$ cat config.mk
export PLATFORM = ihp-sg13g2
export DESIGN_NAME = keypad_scan_4x4_flat
export DESIGN_NICKNAME = d
export VERILOG_FILES = /design/src/rtl/keypad_pkg.sv /design/src/rtl/keypad_scan_4x4_if.sv /design/src/rtl/keypad_row_sync.sv /design/src/rtl/keypad_scan_4x4.sv /design/src/flat_wrapper.sv
export SDC_FILE = /design/constraint.sdc
export NUM_CORES = 1
export LEC_CHECK = 0
export BUFFER_PORTS_ARGS = -buffer_cell sg13g2_buf_2
export CAP_MARGIN = 40
export CORE_UTILIZATION = 60
export CTS_CLUSTER_SIZE = 6
export DETAILED_ROUTE_END_ITERATION = 16
export GPL_TIMING_DRIVEN = 0
export PLACE_DENSITY = 0.84
export SLEW_MARGIN = 40
export SYNTH_ARGS = -nofsm -noshare
export SYNTH_HDL_FRONTEND = slang
export SYNTH_SLANG_ARGS = --single-unit
$ cat constraint.sdc
create_clock -name clk -period 1.7 [get_ports clk]
set_input_delay 0.17 -clock clk [delete_from_list [all_inputs] [get_ports clk]]
set_output_delay 0.17 -clock clk [all_outputs]
set_load 0.1 [all_outputs]
$ cat src/rtl/keypad_pkg.sv
// Shared types and helpers for the 4x4 keypad scanner.
// Used by keypad_scan_4x4 and keypad_row_sync.
package keypad_pkg;

  // Scanner controller states
  typedef enum logic [1:0] {
    SCAN,
    DEB_PRESS,
    PRESSED,
    DEB_RELEASE
  } kp_state_t;

  // Column drive after reset: column 0 selected (one-cold)
  localparam logic [3:0] COL_RESET = 4'b1110;

  // Row return with no key pressed (pull-ups)
  localparam logic [3:0] ROW_IDLE  = 4'b1111;

  // Key codes packed as 16 nibbles, nibble index = row*4 + col.
  //   r0: 1 2 3 A   r1: 4 5 6 B   r2: 7 8 9 C   r3: E(*) 0 F(#) D
  localparam logic [63:0] KEY_MAP = 64'hDF0E_C987_B654_A321;

  // Hex code for the key at (row, col)
  function automatic logic [3:0] key_map(input logic [1:0] row, input logic [1:0] col);
    logic [5:0] base;
    base = {row, col, 2'b00};
    return KEY_MAP[base +: 4];
  endfunction

  // Index of the lowest-numbered row reading low; only meaningful when
  // at least one row is low.
  function automatic logic [1:0] lowest_low_row(input logic [3:0] rs);
    logic [1:0] idx;
    if (!rs[0])      idx = 2'd0;
    else if (!rs[1]) idx = 2'd1;
    else if (!rs[2]) idx = 2'd2;
    else             idx = 2'd3;
    return idx;
  endfunction

endpackage

$ cat src/rtl/keypad_scan_4x4_if.sv
// Keypad matrix and key-event signals of keypad_scan_4x4.
// master: the scanner; slave: the keypad matrix plus key consumer.
interface keypad_scan_4x4_if;

  logic [3:0] row_n;     // rows, active-low, asynchronous to clk
  logic [3:0] col_n;     // one-cold column drive
  logic [3:0] key_code;  // last accepted key
  logic       key_valid; // one-cycle pulse on key_code update
  logic       key_held;  // accepted key still pressed

  modport master (
    input  row_n,
    output col_n,
    output key_code,
    output key_valid,
    output key_held
  );

  modport slave (
    output row_n,
    input  col_n,
    input  key_code,
    input  key_valid,
    input  key_held
  );

endinterface

$ cat src/rtl/keypad_row_sync.sv
// Two-flop synchronizer for the asynchronous keypad row returns.
// Resets to all-high so an idle keypad is seen immediately after reset.
module keypad_row_sync
  import keypad_pkg::*;
(
  input  logic       clk,
  input  logic       rst,
  input  logic [3:0] row_n,
  output logic [3:0] rs
);

  logic [3:0] meta;

  // Two-stage capture of row_n into the clk domain
  always_ff @(posedge clk) begin
    if (rst) begin
      meta <= ROW_IDLE;
      rs   <= ROW_IDLE;
    end else begin
      meta <= row_n;
      rs   <= meta;
    end
  end

endmodule

$ cat src/rtl/keypad_scan_4x4.sv
// 4x4 matrix keypad scanner with press/release debounce.
// Drives one-cold columns, samples synchronized rows on the last dwell
// cycle, debounces the captured key and emits a hex code with a
// one-cycle valid pulse.
// Optional build macro: KEYPAD_REPEAT_EN (auto-repeat every REPEAT_CYC
// cycles while a key stays accepted).
module keypad_scan_4x4
  import keypad_pkg::*;
#(
  parameter int unsigned SCAN_DIV     = 1000,
  parameter int unsigned DEBOUNCE_CYC = 100000,
  parameter int unsigned REPEAT_CYC   = 5000000
) (
  input logic              clk,
  input logic              rst,
  keypad_scan_4x4_if.master kp
);

  localparam int unsigned MAX_BASE = (SCAN_DIV > DEBOUNCE_CYC) ? SCAN_DIV : DEBOUNCE_CYC;
`ifdef KEYPAD_REPEAT_EN
  localparam int unsigned MAX_CNT  = (REPEAT_CYC > MAX_BASE) ? REPEAT_CYC : MAX_BASE;
`else
  // Repeat period does not size the counters when repeat is disabled
  localparam int unsigned MAX_CNT  = MAX_BASE + (REPEAT_CYC * 0);
`endif
  localparam int unsigned CNT_W    = $clog2(MAX_CNT + 1);

  localparam logic [CNT_W-1:0] SCAN_LAST = CNT_W'(SCAN_DIV - 1);
  localparam logic [CNT_W-1:0] DEB_LAST  = CNT_W'(DEBOUNCE_CYC - 1);
`ifdef KEYPAD_REPEAT_EN
  localparam logic [CNT_W-1:0] REP_LAST  = CNT_W'(REPEAT_CYC - 1);
`endif

  logic [3:0]       rs;
  kp_state_t        state;
  logic [CNT_W-1:0] cnt;
  logic [CNT_W-1:0] cnt_inc;
  logic [1:0]       col_idx;
  logic [1:0]       row_idx;
  logic             row_bit;
  logic [3:0]       col_n_q;
  logic [3:0]       key_code_q;
  logic             key_valid_q;
  logic             key_held_q;
`ifdef KEYPAD_REPEAT_EN
  logic [CNT_W-1:0] rep_cnt;
  logic [CNT_W-1:0] rep_inc;
`endif

  keypad_row_sync u_row_sync (
    .clk   (clk),
    .rst   (rst),
    .row_n (kp.row_n),
    .rs    (rs)
  );

  // Saturating increments and the captured row's synchronized level
  always_comb begin
    cnt_inc = (cnt == '1) ? cnt : cnt + CNT_W'(1);
`ifdef KEYPAD_REPEAT_EN
    rep_inc = (rep_cnt == '1) ? rep_cnt : rep_cnt + CNT_W'(1);
`endif
    row_bit = rs[row_idx];
  end

  // Scan / debounce controller with registered outputs
  always_ff @(posedge clk) begin
    if (rst) begin
      state       <= SCAN;
      cnt         <= '0;
      col_idx     <= '0;
      row_idx     <= '0;
      col_n_q     <= COL_RESET;
      key_code_q  <= '0;
      key_valid_q <= 1'b0;
      key_held_q  <= 1'b0;
`ifdef KEYPAD_REPEAT_EN
      rep_cnt     <= '0;
`endif
    end else begin
      key_valid_q <= 1'b0;
      unique case (state)
        SCAN: begin
          if (cnt == SCAN_LAST) begin
            cnt <= '0;
            if (rs != ROW_IDLE) begin
              // Column stays frozen on the key's column while debouncing
              row_idx <= lowest_low_row(rs);
              state   <= DEB_PRESS;
            end else begin
              col_idx <= col_idx + 2'd1;
              col_n_q <= {col_n_q[2:0], col_n_q[3]};
            end
          end else begin
            cnt <= cnt_inc;
          end
        end

        DEB_PRESS: begin
          if (row_bit) begin
            // Bounce: abandon this column and keep scanning
            state   <= SCAN;
            cnt     <= '0;
            col_idx <= col_idx + 2'd1;
            col_n_q <= {col_n_q[2:0], col_n_q[3]};
          end else if (cnt == DEB_LAST) begin
            state       <= PRESSED;
            cnt         <= '0;
            key_code_q  <= key_map(row_idx, col_idx);
            key_valid_q <= 1'b1;
            key_held_q  <= 1'b1;
`ifdef KEYPAD_REPEAT_EN
            rep_cnt     <= '0;
`endif
          end else begin
            cnt <= cnt_inc;
          end
        end

        PRESSED: begin
          if (row_bit) begin
            state <= DEB_RELEASE;
            cnt   <= '0;
`ifdef KEYPAD_REPEAT_EN
            rep_cnt <= '0;
          end else if (rep_cnt == REP_LAST) begin
            key_valid_q <= 1'b1;
            rep_cnt     <= '0;
          end else begin
            rep_cnt <= rep_inc;
`endif
          end
        end

        DEB_RELEASE: begin
          if (!row_bit) begin
            state <= PRESSED;
            cnt   <= '0;
          end else if (cnt == DEB_LAST) begin
            state      <= SCAN;
            cnt        <= '0;
            key_held_q <= 1'b0;
            col_idx    <= col_idx + 2'd1;
            col_n_q    <= {col_n_q[2:0], col_n_q[3]};
          end else begin
            cnt <= cnt_inc;
          end
        end

        default: begin
          state <= SCAN;
          cnt   <= '0;
        end
      endcase
    end
  end

  assign kp.col_n     = col_n_q;
  assign kp.key_code  = key_code_q;
  assign kp.key_valid = key_valid_q;
  assign kp.key_held  = key_held_q;

endmodule

$ cat src/flat_wrapper.sv
// flat-port wrapper written by rule: the top's interface ports become plain ports
module keypad_scan_4x4_flat import keypad_pkg::*;
#(
  parameter int unsigned SCAN_DIV     = 1000,
  parameter int unsigned DEBOUNCE_CYC = 100000,
  parameter int unsigned REPEAT_CYC   = 5000000
)
  (clk, rst, kp_row_n, kp_col_n, kp_key_code, kp_key_valid, kp_key_held);
  keypad_scan_4x4_if kp_i ();
  input logic clk;
  input logic rst;
  input wire logic [$bits(kp_i.row_n)-1:0] kp_row_n;
  output wire logic [$bits(kp_i.col_n)-1:0] kp_col_n;
  output wire logic [$bits(kp_i.key_code)-1:0] kp_key_code;
  output wire logic [$bits(kp_i.key_valid)-1:0] kp_key_valid;
  output wire logic [$bits(kp_i.key_held)-1:0] kp_key_held;
  assign kp_i.row_n = kp_row_n;
  assign kp_col_n = kp_i.col_n;
  assign kp_key_code = kp_i.key_code;
  assign kp_key_valid = kp_i.key_valid;
  assign kp_key_held = kp_i.key_held;
  keypad_scan_4x4 #(.SCAN_DIV(SCAN_DIV), .DEBOUNCE_CYC(DEBOUNCE_CYC), .REPEAT_CYC(REPEAT_CYC)) u_core (.clk(clk), .rst(rst), .kp(kp_i));
endmodule
==> results.json, run 1 <==
{
  "status": "completed",
  "clock_tree.buffer_depth": 2,
  "die_y_um": 119,
  "critical_path_required_ps": 1800,
  "setup_total_negative_slack_ps": 0,
  "finalHoldViolations": 0,
  "synth.area.mux_share_pct": 3.05,
  "detailedRoute.firstPassIterationCount": 4,
  "synth_cell_type_count": 32,
  "hold_path_class": "input port to flop",
  "worst_path_dominant_cell_family": "compound AO/OA/AOI/OAI gates",
  "avgRoutedWirePerCell_um": 20.3,
  "dr_total_vias": 2230,
  "cp_max_fo": 8,
  "grt_pass1_wl_um": 12000,
  "post_synth_inst_count": 279,
  "synthesis.yosys.warnings": 1,
  "worst-slew-pin-transition_ps": 368,
  "dp.final_hpwl_um": 5500,
  "clk_transition_reported_paths_ps": 40,
  "max_fanout_violation_count": 0,
  "post_synth_most_frequent_cells": "41 x sg13g2_dfrbpq_1, 34 x sg13g2_o21ai_1, 29 x sg13g2_a21oi_1",
  "top_layer": "Metal5",
  "dp_slack_ps": -54.2,
  "fin_ws_ps": 98.4,
  "ctsRootBufferMaster": "sg13g2_buf_4",
  "area_delta_synth_final_pct": 18.6,
  "worst_skew_pair.late_latency_ps": 230,
  "postSynthRegisterBits": 41,
  "fin_crit_sh_pct": 94.2,
  "dominant_combinational_cell_family_by_area_after_synthesis": "simple AND/OR/NAND/NOR gates",
  "hold_slack_ps": 103,
  "timing.critical_path.to_type": "flop",
  "power_per_cell_area_nw_per_um2": 358,
  "post_synth.cell_area_avg_sq_um": 15.1,
  "grt_overflow_total": 0,
  "hold_buffers": 0,
  "mappedNetlistArea_sq_um": 4230,
  "seqCellArea_sq_um": 2010,
  "grt.total_usage_pct": 7.43,
  "synth-main-ff-cell": "sg13g2_dfrbpq_1",
  "multi_input_comb_area_sq_um": 2040,
  "final_max_slew_viol_count": 0,
  "yosys.area.top_type": "sg13g2_dfrbpq_1",
  "drt-vias-per-instance": 5.98,
  "initial_core_utilization_pct": 63.7,
  "rows": 21,
  "top_level_ports": 16,
  "timing.final.setup_violations": 0,
  "clock_tree_from_tritoncts": "built",
  "final_antenna_net_count": 0,
  "synth_compound_gate_area_share_pct": 17.3,
  "critPathLaunchType": "flop",
  "final_layout_size_suffix_gt1_share_pct": 10.5,
  "gp_congestion": 0.458,
  "ir_worst_vdd_uv": 4270,
  "worst_slew_margin_rel_pct": 85.3,
  "dieWidth_um": 119,
  "cp_cell_sequence": "buf_1, buf_2, mux4_1, buf_2, or2_1, a221oi_1, buf_1, o21ai_1, a21o_1, a21oi_1",
  "synth.most_common_cell": "sg13g2_dfrbpq_1",
  "final_layout_net_count": 374,
  "routed-wl-metal4_um": 513,
  "detail_route.wirelength.metal2_um": 3900,
  "grt_pass1_vias": 2080,
  "number_of_antenna_violations_at_the_first_check_in_global_routing": 0,
  "synth_simple_gate_area_share_pct": 27.0,
  "num-fill-cells": 290,
  "design.core.area_sq_um": 6630,
  "initialDrtViolationCount": 191,
  "metal3RoutedLength_um": 3150,
  "cts_inserted_buffers": 9,
  "fin_worst_skew_ps": 6.94,
  "cap_violations": 0,
  "largest_stage_delay_on_the_critical_path_ps": 250,
  "antenna_cells_inserted": 0,
  "critical_path.n_buffers_inverters": 4,
  "critPathArrivalTime_ps": 1700,
  "remaining_drc_errors": 0,
  "seq_area_frac_synth_pct": 47.5,
  "cellLeakagePower_nw": 126,
  "cts.sinks": 41,
  "final_core_util_pct": 75.6,
  "cpMaxStageDelayCell": "sg13g2_a221oi_1",
  "netlist_top_cells_area": "sg13g2_dfrbpq_1 48%, sg13g2_o21ai_1 7.3%, sg13g2_a21oi_1 6.2%",
  "htree_levels": 3,
  "tap_cells": 0,
  "port_buffers": 15,
  "total_power_mw": 1.80,
  "clock.fmax_ghz": 0.624,
  "yosysTopAreaCellShare_pct": 47.5,
  "route.final.wire_length_um": 7570,
  "synth-xor-area-share_pct": 0.687,
  "fin_crit_ps": 1600,
  "classification_of_the_worst_setup_path": "flop to flop",
  "floorplan.die_area_sq_um": 14100,
  "pin_count_of_the_biggest_net_entering_global_routing": 9
}
==> cells by family (layout without fill, tap and decap cells) <==
logic type,count (synthesis),after routing
mux,6,6
xor+xnor,2,2
simple gates,124,124
compound gates,76,76
buf+inv,29,83
flops,41,41
other cells,1,41
==> cell usage in the layout, fill, tap and decap left out, types with 9 or more instances in the layout <==
cell	Yosys	routed
sg13g2_nand3_1	12	12
sg13g2_buf_2	1	22
sg13g2_buf_4	0	9
sg13g2_dfrbpq_1	41	41
sg13g2_nor3_1	10	10
sg13g2_or2_1	15	15
sg13g2_nand2_1	18	17
sg13g2_tiehi	1	41
sg13g2_and2_1	10	10
sg13g2_a21oi_1	29	29
sg13g2_nand2b_1	12	12
sg13g2_buf_1	10	27
sg13g2_o21ai_1	34	34
sg13g2_nor2_1	18	18
sg13g2_inv_1	18	25
==> where the power goes <==
group / internal [mW] / switching (mW)
sequential: 1.29 / 0.00582
combinational: 0.0213 / 0.0456
clock: 0.207 / 0.226
total: 1.52 / 0.278
==> per-layer routing <==
layer	GRT usage, %	vias to the layer above
Metal1	-	1148
Metal4	0	4
Metal2	19.7	978
Metal3	11.1	100
Metal5	0	-
==> state kept, by name (all words and copies together), names as in the netlist <==
| signal | cells |
|---|---|
| u_core.u_row_sync.rs | 4 |
| u_core.kp.key_valid | 1 |
| u_core.kp.col_n | 4 |
| u_core.col_idx | 2 |
| u_core.row_idx | 2 |
| u_core.kp.key_code | 4 |
| u_core.kp.key_held | 1 |
| u_core.cnt | 17 |
| u_core.state | 2 |
| u_core.u_row_sync.meta | 4 |
==> cell type report <==
class,instances,share of cell area [%]
multi-input cells,208,40.8
flip-flops and latches,41,40.1
repair buffers,38,6.26
tie cells,41,5.94
clock buffers,9,2.61
inverters,18,1.95
plain buffers,11,1.63
clock inverters,7,0.760
==> worst paths after layout <==
check	from	endpoint	slack [ps]	cells after the start
min reg2reg	u_core.u_row_sync.meta[2]	u_core.u_row_sync.rs[2]	290	1
min	kp_row_n[1]	u_core.u_row_sync.meta[1]	100	2
max	u_core.row_idx[1]	u_core.cnt[10]	100	10
max reg2reg	u_core.row_idx[1]	u_core.cnt[10]	100	10
==> timing repair <==
item                                    CTS  global route
resized for setup                         1             6
pin swaps                                 2             4
setup buffers                             3             9
endpoints found under the setup margin    8            23
==> per-stage QoR <==
step / instance area (sq um) / std cells
global placement: 4650 / 334
floorplan: 4520 / 319
CTS: 4930 / 364
global route: 5010 / 373
finish: 5010 / 373
detailed placement: 4730 / 345
Note: power is estimated with default switching activity, not from simulation.
==> run 2: changes to the inputs <==
--- a/config.mk
+++ b/config.mk
@@ -7,11 +7,12 @@
 export LEC_CHECK = 0
 export BUFFER_PORTS_ARGS = -buffer_cell sg13g2_buf_2
 export CAP_MARGIN = 40
-export CORE_UTILIZATION = 60
+export CORE_UTILIZATION = 61
+export CTS_BUF_LIST = sg13g2_buf_2
 export CTS_CLUSTER_SIZE = 6
 export DETAILED_ROUTE_END_ITERATION = 16
 export GPL_TIMING_DRIVEN = 0
-export PLACE_DENSITY = 0.84
+export PLACE_DENSITY = 0.86
 export SLEW_MARGIN = 40
 export SYNTH_ARGS = -nofsm -noshare
 export SYNTH_HDL_FRONTEND = slang
==> run 2 against run 1 <==
Net effect:
- combinational power down 2%
- clock skew increased by 8.1 ps
- die area down 1.2%
- global-route usage about the same
- highest routed layer is now Metal4
- critical path type unchanged
- wire length down 2.0%
- core utilization is 0.13 points higher
- clock power decreased by 22%
- first-iteration DRC count increased by 7.3%
- largest cell class unchanged
- maximum frequency hardly changed
- via count is 3.2% lower
==> results.json, run 2 (synthesized netlist as in run 1, its figures left out) <==
{
  "grt.total_usage_pct": 7.47,
  "avgRoutedWirePerCell_um": 19.9,
  "fin_crit_sh_pct": 94.3,
  "max_fanout_violation_count": 0,
  "number_of_antenna_violations_at_the_first_check_in_global_routing": 0,
  "clk_transition_reported_paths_ps": 70,
  "gp_congestion": 0.458,
  "power_per_cell_area_nw_per_um2": 340,
  "dp.final_hpwl_um": 5560,
  "grt_overflow_total": 0,
  "grt_pass1_wl_um": 11800,
  "most_used_cells_in_the_layout_excluding_fill_and_tap_cells": "41 x sg13g2_dfrbpq_1, 41 x sg13g2_tiehi, 34 x sg13g2_o21ai_1",
  "tap_cells": 0,
  "top_level_ports": 16,
  "final_layout_net_count": 374,
  "worst-slew-pin-transition_ps": 333,
  "antenna_cells_inserted": 0,
  "fin_worst_skew_ps": 15.0,
  "drt-vias-per-instance": 5.79,
  "cap_violations": 0,
  "area_delta_synth_final_pct": 17.5,
  "ctsRootBufferMaster": "sg13g2_buf_2",
  "grt_pass1_vias": 1987,
  "largest_register_ff_count": 17,
  "final_max_slew_viol_count": 0,
  "dr_total_vias": 2159,
  "floorplan.die_area_sq_um": 14000,
  "cts.sinks": 41,
  "initial_core_utilization_pct": 64.5,
  "total_power_mw": 1.69,
  "numPlacedInstances": 345,
  "rows": 21,
  "ir_worst_vdd_uv": 4140,
  "final_antenna_net_count": 0,
  "num-fill-cells": 315,
  "critPathLaunchType": "flop",
  "timing.final.setup_violations": 0,
  "finalHoldViolations": 0,
  "critical_path_required_ps": 1840,
  "initialDrtViolationCount": 205,
  "fin_crit_ps": 1600,
  "design.core.area_sq_um": 6550,
  "die_y_um": 118,
  "clock_tree.buffer_depth": 2,
  "remaining_drc_errors": 0,
  "hold_path_class": "input port to flop",
  "htree_levels": 3,
  "port_buffers": 15,
  "setup_total_negative_slack_ps": 0,
  "timing.critical_path.to_type": "flop",
  "route.final.wire_length_um": 7410,
  "clock_tree_from_tritoncts": "built",
  "max_flop_register": "u_core.cnt",
  "classification_of_the_worst_setup_path": "flop to flop",
  "detailedRoute.firstPassIterationCount": 4,
  "cp_max_fo": 8,
  "pin_count_of_the_biggest_net_entering_global_routing": 9,
  "cts_inserted_buffers": 9,
  "dieWidth_um": 118,
  "cellLeakagePower_nw": 118,
  "clock.fmax_ghz": 0.624,
  "worst_skew_pair.late_latency_ps": 260,
  "final_cells": 373,
  "hold_buffers": 0,
  "status": "completed",
  "hold_slack_ps": 73.6,
  "worst_slew_margin_rel_pct": 86.7,
  "critPathArrivalTime_ps": 1740,
  "final_layout_size_suffix_gt1_share_pct": 10.7
}
run 2: worst paths after layout:
check	startpoint	endpoint	slack (ps)	depth (start not counted)
setup / recovery	u_core.row_idx[0]	u_core.cnt[10]	100	8
hold / removal	kp_row_n[0]	u_core.u_row_sync.meta[0]	70	2
setup reg to reg	u_core.row_idx[0]	u_core.cnt[10]	100	8
hold reg to reg	u_core.u_row_sync.meta[2]	u_core.u_row_sync.rs[2]	280	1
run 2: layer usage:
| layer | track usage, % | vias to the layer above | wire length, um |
|---|---|---|---|
| Metal5 | 0 | - | 0 |
| Metal4 | 0.646 | 0 | 556 |
| Metal3 | 10.5 | 102 | 2960 |
| Metal2 | 20.1 | 914 | 3890 |
| Metal1 | - | 1143 | - |
run 2: metrics by stage:
stage	utilization [%]	setup slack [ps]	cell area, sq um
floorplan	-	328	4520
global placement	71.0	78.0	4650
detailed placement	72.2	-47.6	4730
CTS	74.1	2.36	4860
global route	75.7	-9.03	4960
finish	75.7	97.7	4960
run 2: power by group:
group	internal, mW	switching, mW
Clock	0.117	0.219
Combinational	0.0209	0.0448
Sequential	1.28	0.00578
run 2: repair_timing:
item,4_1_cts,5_1_grt
endpoints found under the setup margin,8,25
resized for setup,1,7
setup buffers,0,12
pin swaps,0,5
run 2: worst max-delay path, stage by stage, from the launching register on:
cell             delay, ps
sg13g2_dfrbpq_1        270
sg13g2_mux4_1          280
sg13g2_buf_2           130
sg13g2_or2_2           170
sg13g2_a221oi_1        240
sg13g2_buf_1           130
sg13g2_o21ai_1          60
sg13g2_a21o_1          130
sg13g2_a21oi_1          60
run 2: final cells by class:
class	instances	area (sq um)	area share, %
inverter	18	98.0	1.97
clock buffer	9	81.6	1.64
tie	41	298	5.99
sequential	41	2010	40.5
multi-input combinational	208	2040	41.1
timing repair buffer	38	319	6.43
clock inverter	7	38.1	0.768
buffer	11	81.6	1.64
==> run 3: changes to the inputs <==
--- a/config.mk
+++ b/config.mk
@@ -5,14 +5,16 @@
 export SDC_FILE = /design/constraint.sdc
 export NUM_CORES = 1
 export LEC_CHECK = 0
-export BUFFER_PORTS_ARGS = -buffer_cell sg13g2_buf_2
 export CAP_MARGIN = 40
-export CORE_UTILIZATION = 61
+export CORE_ASPECT_RATIO = 0.8
+export CORE_UTILIZATION = 64
 export CTS_BUF_LIST = sg13g2_buf_2
 export CTS_CLUSTER_SIZE = 6
 export DETAILED_ROUTE_END_ITERATION = 16
+export DONT_BUFFER_PORTS = 1
 export GPL_TIMING_DRIVEN = 0
 export PLACE_DENSITY = 0.86
+export RECOVER_POWER = 100
 export SLEW_MARGIN = 40
 export SYNTH_ARGS = -nofsm -noshare
 export SYNTH_HDL_FRONTEND = slang
==> run 3 against run 2 <==
Net effect:
- wire length shrank 2.1%
- maximum frequency shrank 4.7%
- worst setup slack worse by 79 ps
- power about the same
- critical path depth up 2
- final cell count fell by 2.9%
- die area shrank 3.1%
- critical path type unchanged
- combinational power decreased by 13%
- hold slack improved by 25 ps
- sequential power about the same
- global-route usage grew 0.13 points
==> results.json, run 3 (synthesized netlist as in run 1, its figures left out) <==
{
  "final_layout_net_count": 363,
  "timing.critical_path.to_type": "flop",
  "fin_crit_ps": 1680,
  "clk_transition_reported_paths_ps": 90,
  "placed_cell_area_sq_um": 4600,
  "ctsRootBufferMaster": "sg13g2_buf_2",
  "hold_path_end": "u_core.cnt[9]",
  "routed-wl-metal4_um": 285,
  "worst-slew-pin-transition_ps": 459,
  "detailedRoute.firstPassIterationCount": 4,
  "dieWidth_um": 126,
  "dp.final_hpwl_um": 5320,
  "crit_top_cell": "sg13g2_buf_1",
  "antenna_cells_inserted": 0,
  "power.switching_fraction_pct": 15.9,
  "grt_pass1_wl_um": 11400,
  "remaining_drc_errors": 0,
  "cell_internal_power_mw": 1.42,
  "final_cells": 362,
  "grt_pass1_vias": 2071,
  "cap_violations": 0,
  "grt.total_usage_pct": 7.60,
  "grt_overflow_total": 0,
  "finalHoldViolations": 0,
  "power_per_cell_area_nw_per_um2": 345,
  "cts.sinks": 41,
  "avgRoutedWirePerCell_um": 20.0,
  "initial_core_utilization_pct": 68.8,
  "design.core.area_sq_um": 6140,
  "design_area_sq_um": 4890,
  "hold_path_class": "input port to flop",
  "max_fanout_violation_count": 0,
  "clock.fmax_ghz": 0.595,
  "setup_total_negative_slack_ps": 0,
  "fin_worst_skew_ps": 27.2,
  "most_used_cells_in_the_layout_excluding_fill_and_tap_cells": "41 x sg13g2_dfrbpq_1, 41 x sg13g2_tiehi, 34 x sg13g2_o21ai_1",
  "top_level_ports": 16,
  "drt-vias-per-instance": 5.94,
  "area_delta_synth_final_pct": 15.8,
  "r2r-end": "u_core.col_idx[1]",
  "fin_crit_sh_pct": 98.9,
  "htree_levels": 3,
  "timing.final.setup_violations": 0,
  "worst_skew_pair.late_latency_ps": 270,
  "worst-r2r-setup-slack_ps": 20,
  "metal3RoutedLength_um": 3210,
  "worstRegToRegCells": 10,
  "floorplan.die_area_sq_um": 13600,
  "critical_path_required_ps": 1840,
  "cpMaxStageDelayCell": "sg13g2_nor3_2",
  "final_layout_size_suffix_gt1_share_pct": 6.35,
  "cellLeakagePower_nw": 100,
  "max_flop_register": "u_core.cnt",
  "net_switching_power_figure_mw": 0.268,
  "pin_count_of_the_biggest_net_entering_global_routing": 9,
  "largest_stage_delay_on_the_critical_path_ps": 230,
  "status": "completed",
  "pwr-share-clk_pct": 19.9,
  "tap_cells": 0,
  "cts_inserted_buffers": 9,
  "min-delay-start": "rst",
  "die_y_um": 108,
  "initialDrtViolationCount": 136,
  "rows": 18,
  "critPathArrivalTime_ps": 1830,
  "gp_congestion": 0.472,
  "detail_route.wirelength.metal2_um": 3700,
  "dr_total_vias": 2151,
  "number_of_antenna_violations_at_the_first_check_in_global_routing": 0,
  "ir_worst_vdd_uv": 4810,
  "final_max_slew_viol_count": 0,
  "clock_tree.buffer_depth": 2,
  "critPathLaunchType": "flop",
  "final_antenna_net_count": 0,
  "port_buffers": 0,
  "route.final.wire_length_um": 7250,
  "worstReg2RegStart": "u_core.cnt[2]",
  "comb_power_share_pct": 3.4,
  "worst_slew_margin_rel_pct": 81.7,
  "final_core_util_pct": 79.7,
  "cp_cell_sequence": "nand3_1, buf_2, buf_1, nor3_2, nand4_1, nand3_1, buf_1, buf_1, nand2_1, mux2_1",
  "classification_of_the_worst_setup_path": "flop to flop",
  "min_path_cells": 3,
  "hold_slack_ps": 98.4,
  "cp_max_fo": 8,
  "part_of_the_total_power_dissipated_in_sequential_elements_pct": 76.7,
  "clock_tree_from_tritoncts": "built",
  "numPlacedInstances": 330,
  "largest_register_ff_count": 17
}
-- run 3: worst max path at each step --
stage | slack (ps) | to | depth (start not counted) | startpoint
6_report | 20 | u_core.col_idx[1] | 10 | u_core.cnt[2]
4_1_cts | 4 | u_core.cnt[6] | 8 | u_core.cnt[2]
2_1_floorplan | 330 | u_core.cnt[12] | 6 | u_core.cnt[8]
3_3_place_gp | 50 | u_core.cnt[12] | 6 | u_core.cnt[8]
3_5_place_dp | -20 | u_core.cnt[2] | 10 | u_core.row_idx[1]
5_1_grt | -50 | u_core.col_idx[1] | 10 | u_core.cnt[1]
-- run 3: layout make-up --
class / instances / area, sq um
tie cells: 41 / 298
plain buffers: 11 / 81.6
flip-flops and latches: 41 / 2010
clock inverters: 7 / 38.1
multi-input cells: 208 / 2040
clock buffers: 9 / 81.6
inverters: 18 / 98.0
fillers: 267 / 1250
repair buffers: 27 / 241
-- run 3: worst max-delay path, delay by kind of cell, from the launching register on --
family        cells  cell delay (ps)
buf+inv           4              500
mux               1              150
simple gates      5              690
flops             1              220
-- run 3: metrics by stage --
step	total power [mW]	worst slack (ps)
final	1.69	18.3
after global routing	1.74	-49.5
after CTS	1.68	3.99
after detailed placement	1.37	-16.6
after global placement	1.36	46.4
after floorplan	1.36	328
-- run 3: layer usage --
metal	track usage (%)	vias up	share of wire, %
Metal5	0	-	0.74
Metal4	0	6	3.9
Metal3	12.6	79	44
Metal2	18.6	943	51
Metal1	-	1123	-
-- run 3: power by group through the flow --
stage	clock network (mW)	logic (mW)	registers, mW
2_1_floorplan	0	0.0379	1.32
3_3_place_gp	0	0.0456	1.32
3_5_place_dp	0	0.0486	1.32
4_1_cts	0.340	0.0489	1.30
5_1_grt	0.388	0.0639	1.29
6_report	0.336	0.0572	1.30
-- run 3: repair_timing --
| action | 4_1_cts | 5_1_grt |
|---|---|---|
| hold buffers | 0 | 4 |
| setup buffers | 0 | 12 |
| endpoints found under the setup margin | 6 | 20 |
| cloned | 0 | 0 |
| gates resized for setup | 1 | 4 |
| pin swaps | 0 | 4 |
| endpoints found under the hold margin | 0 | 4 |
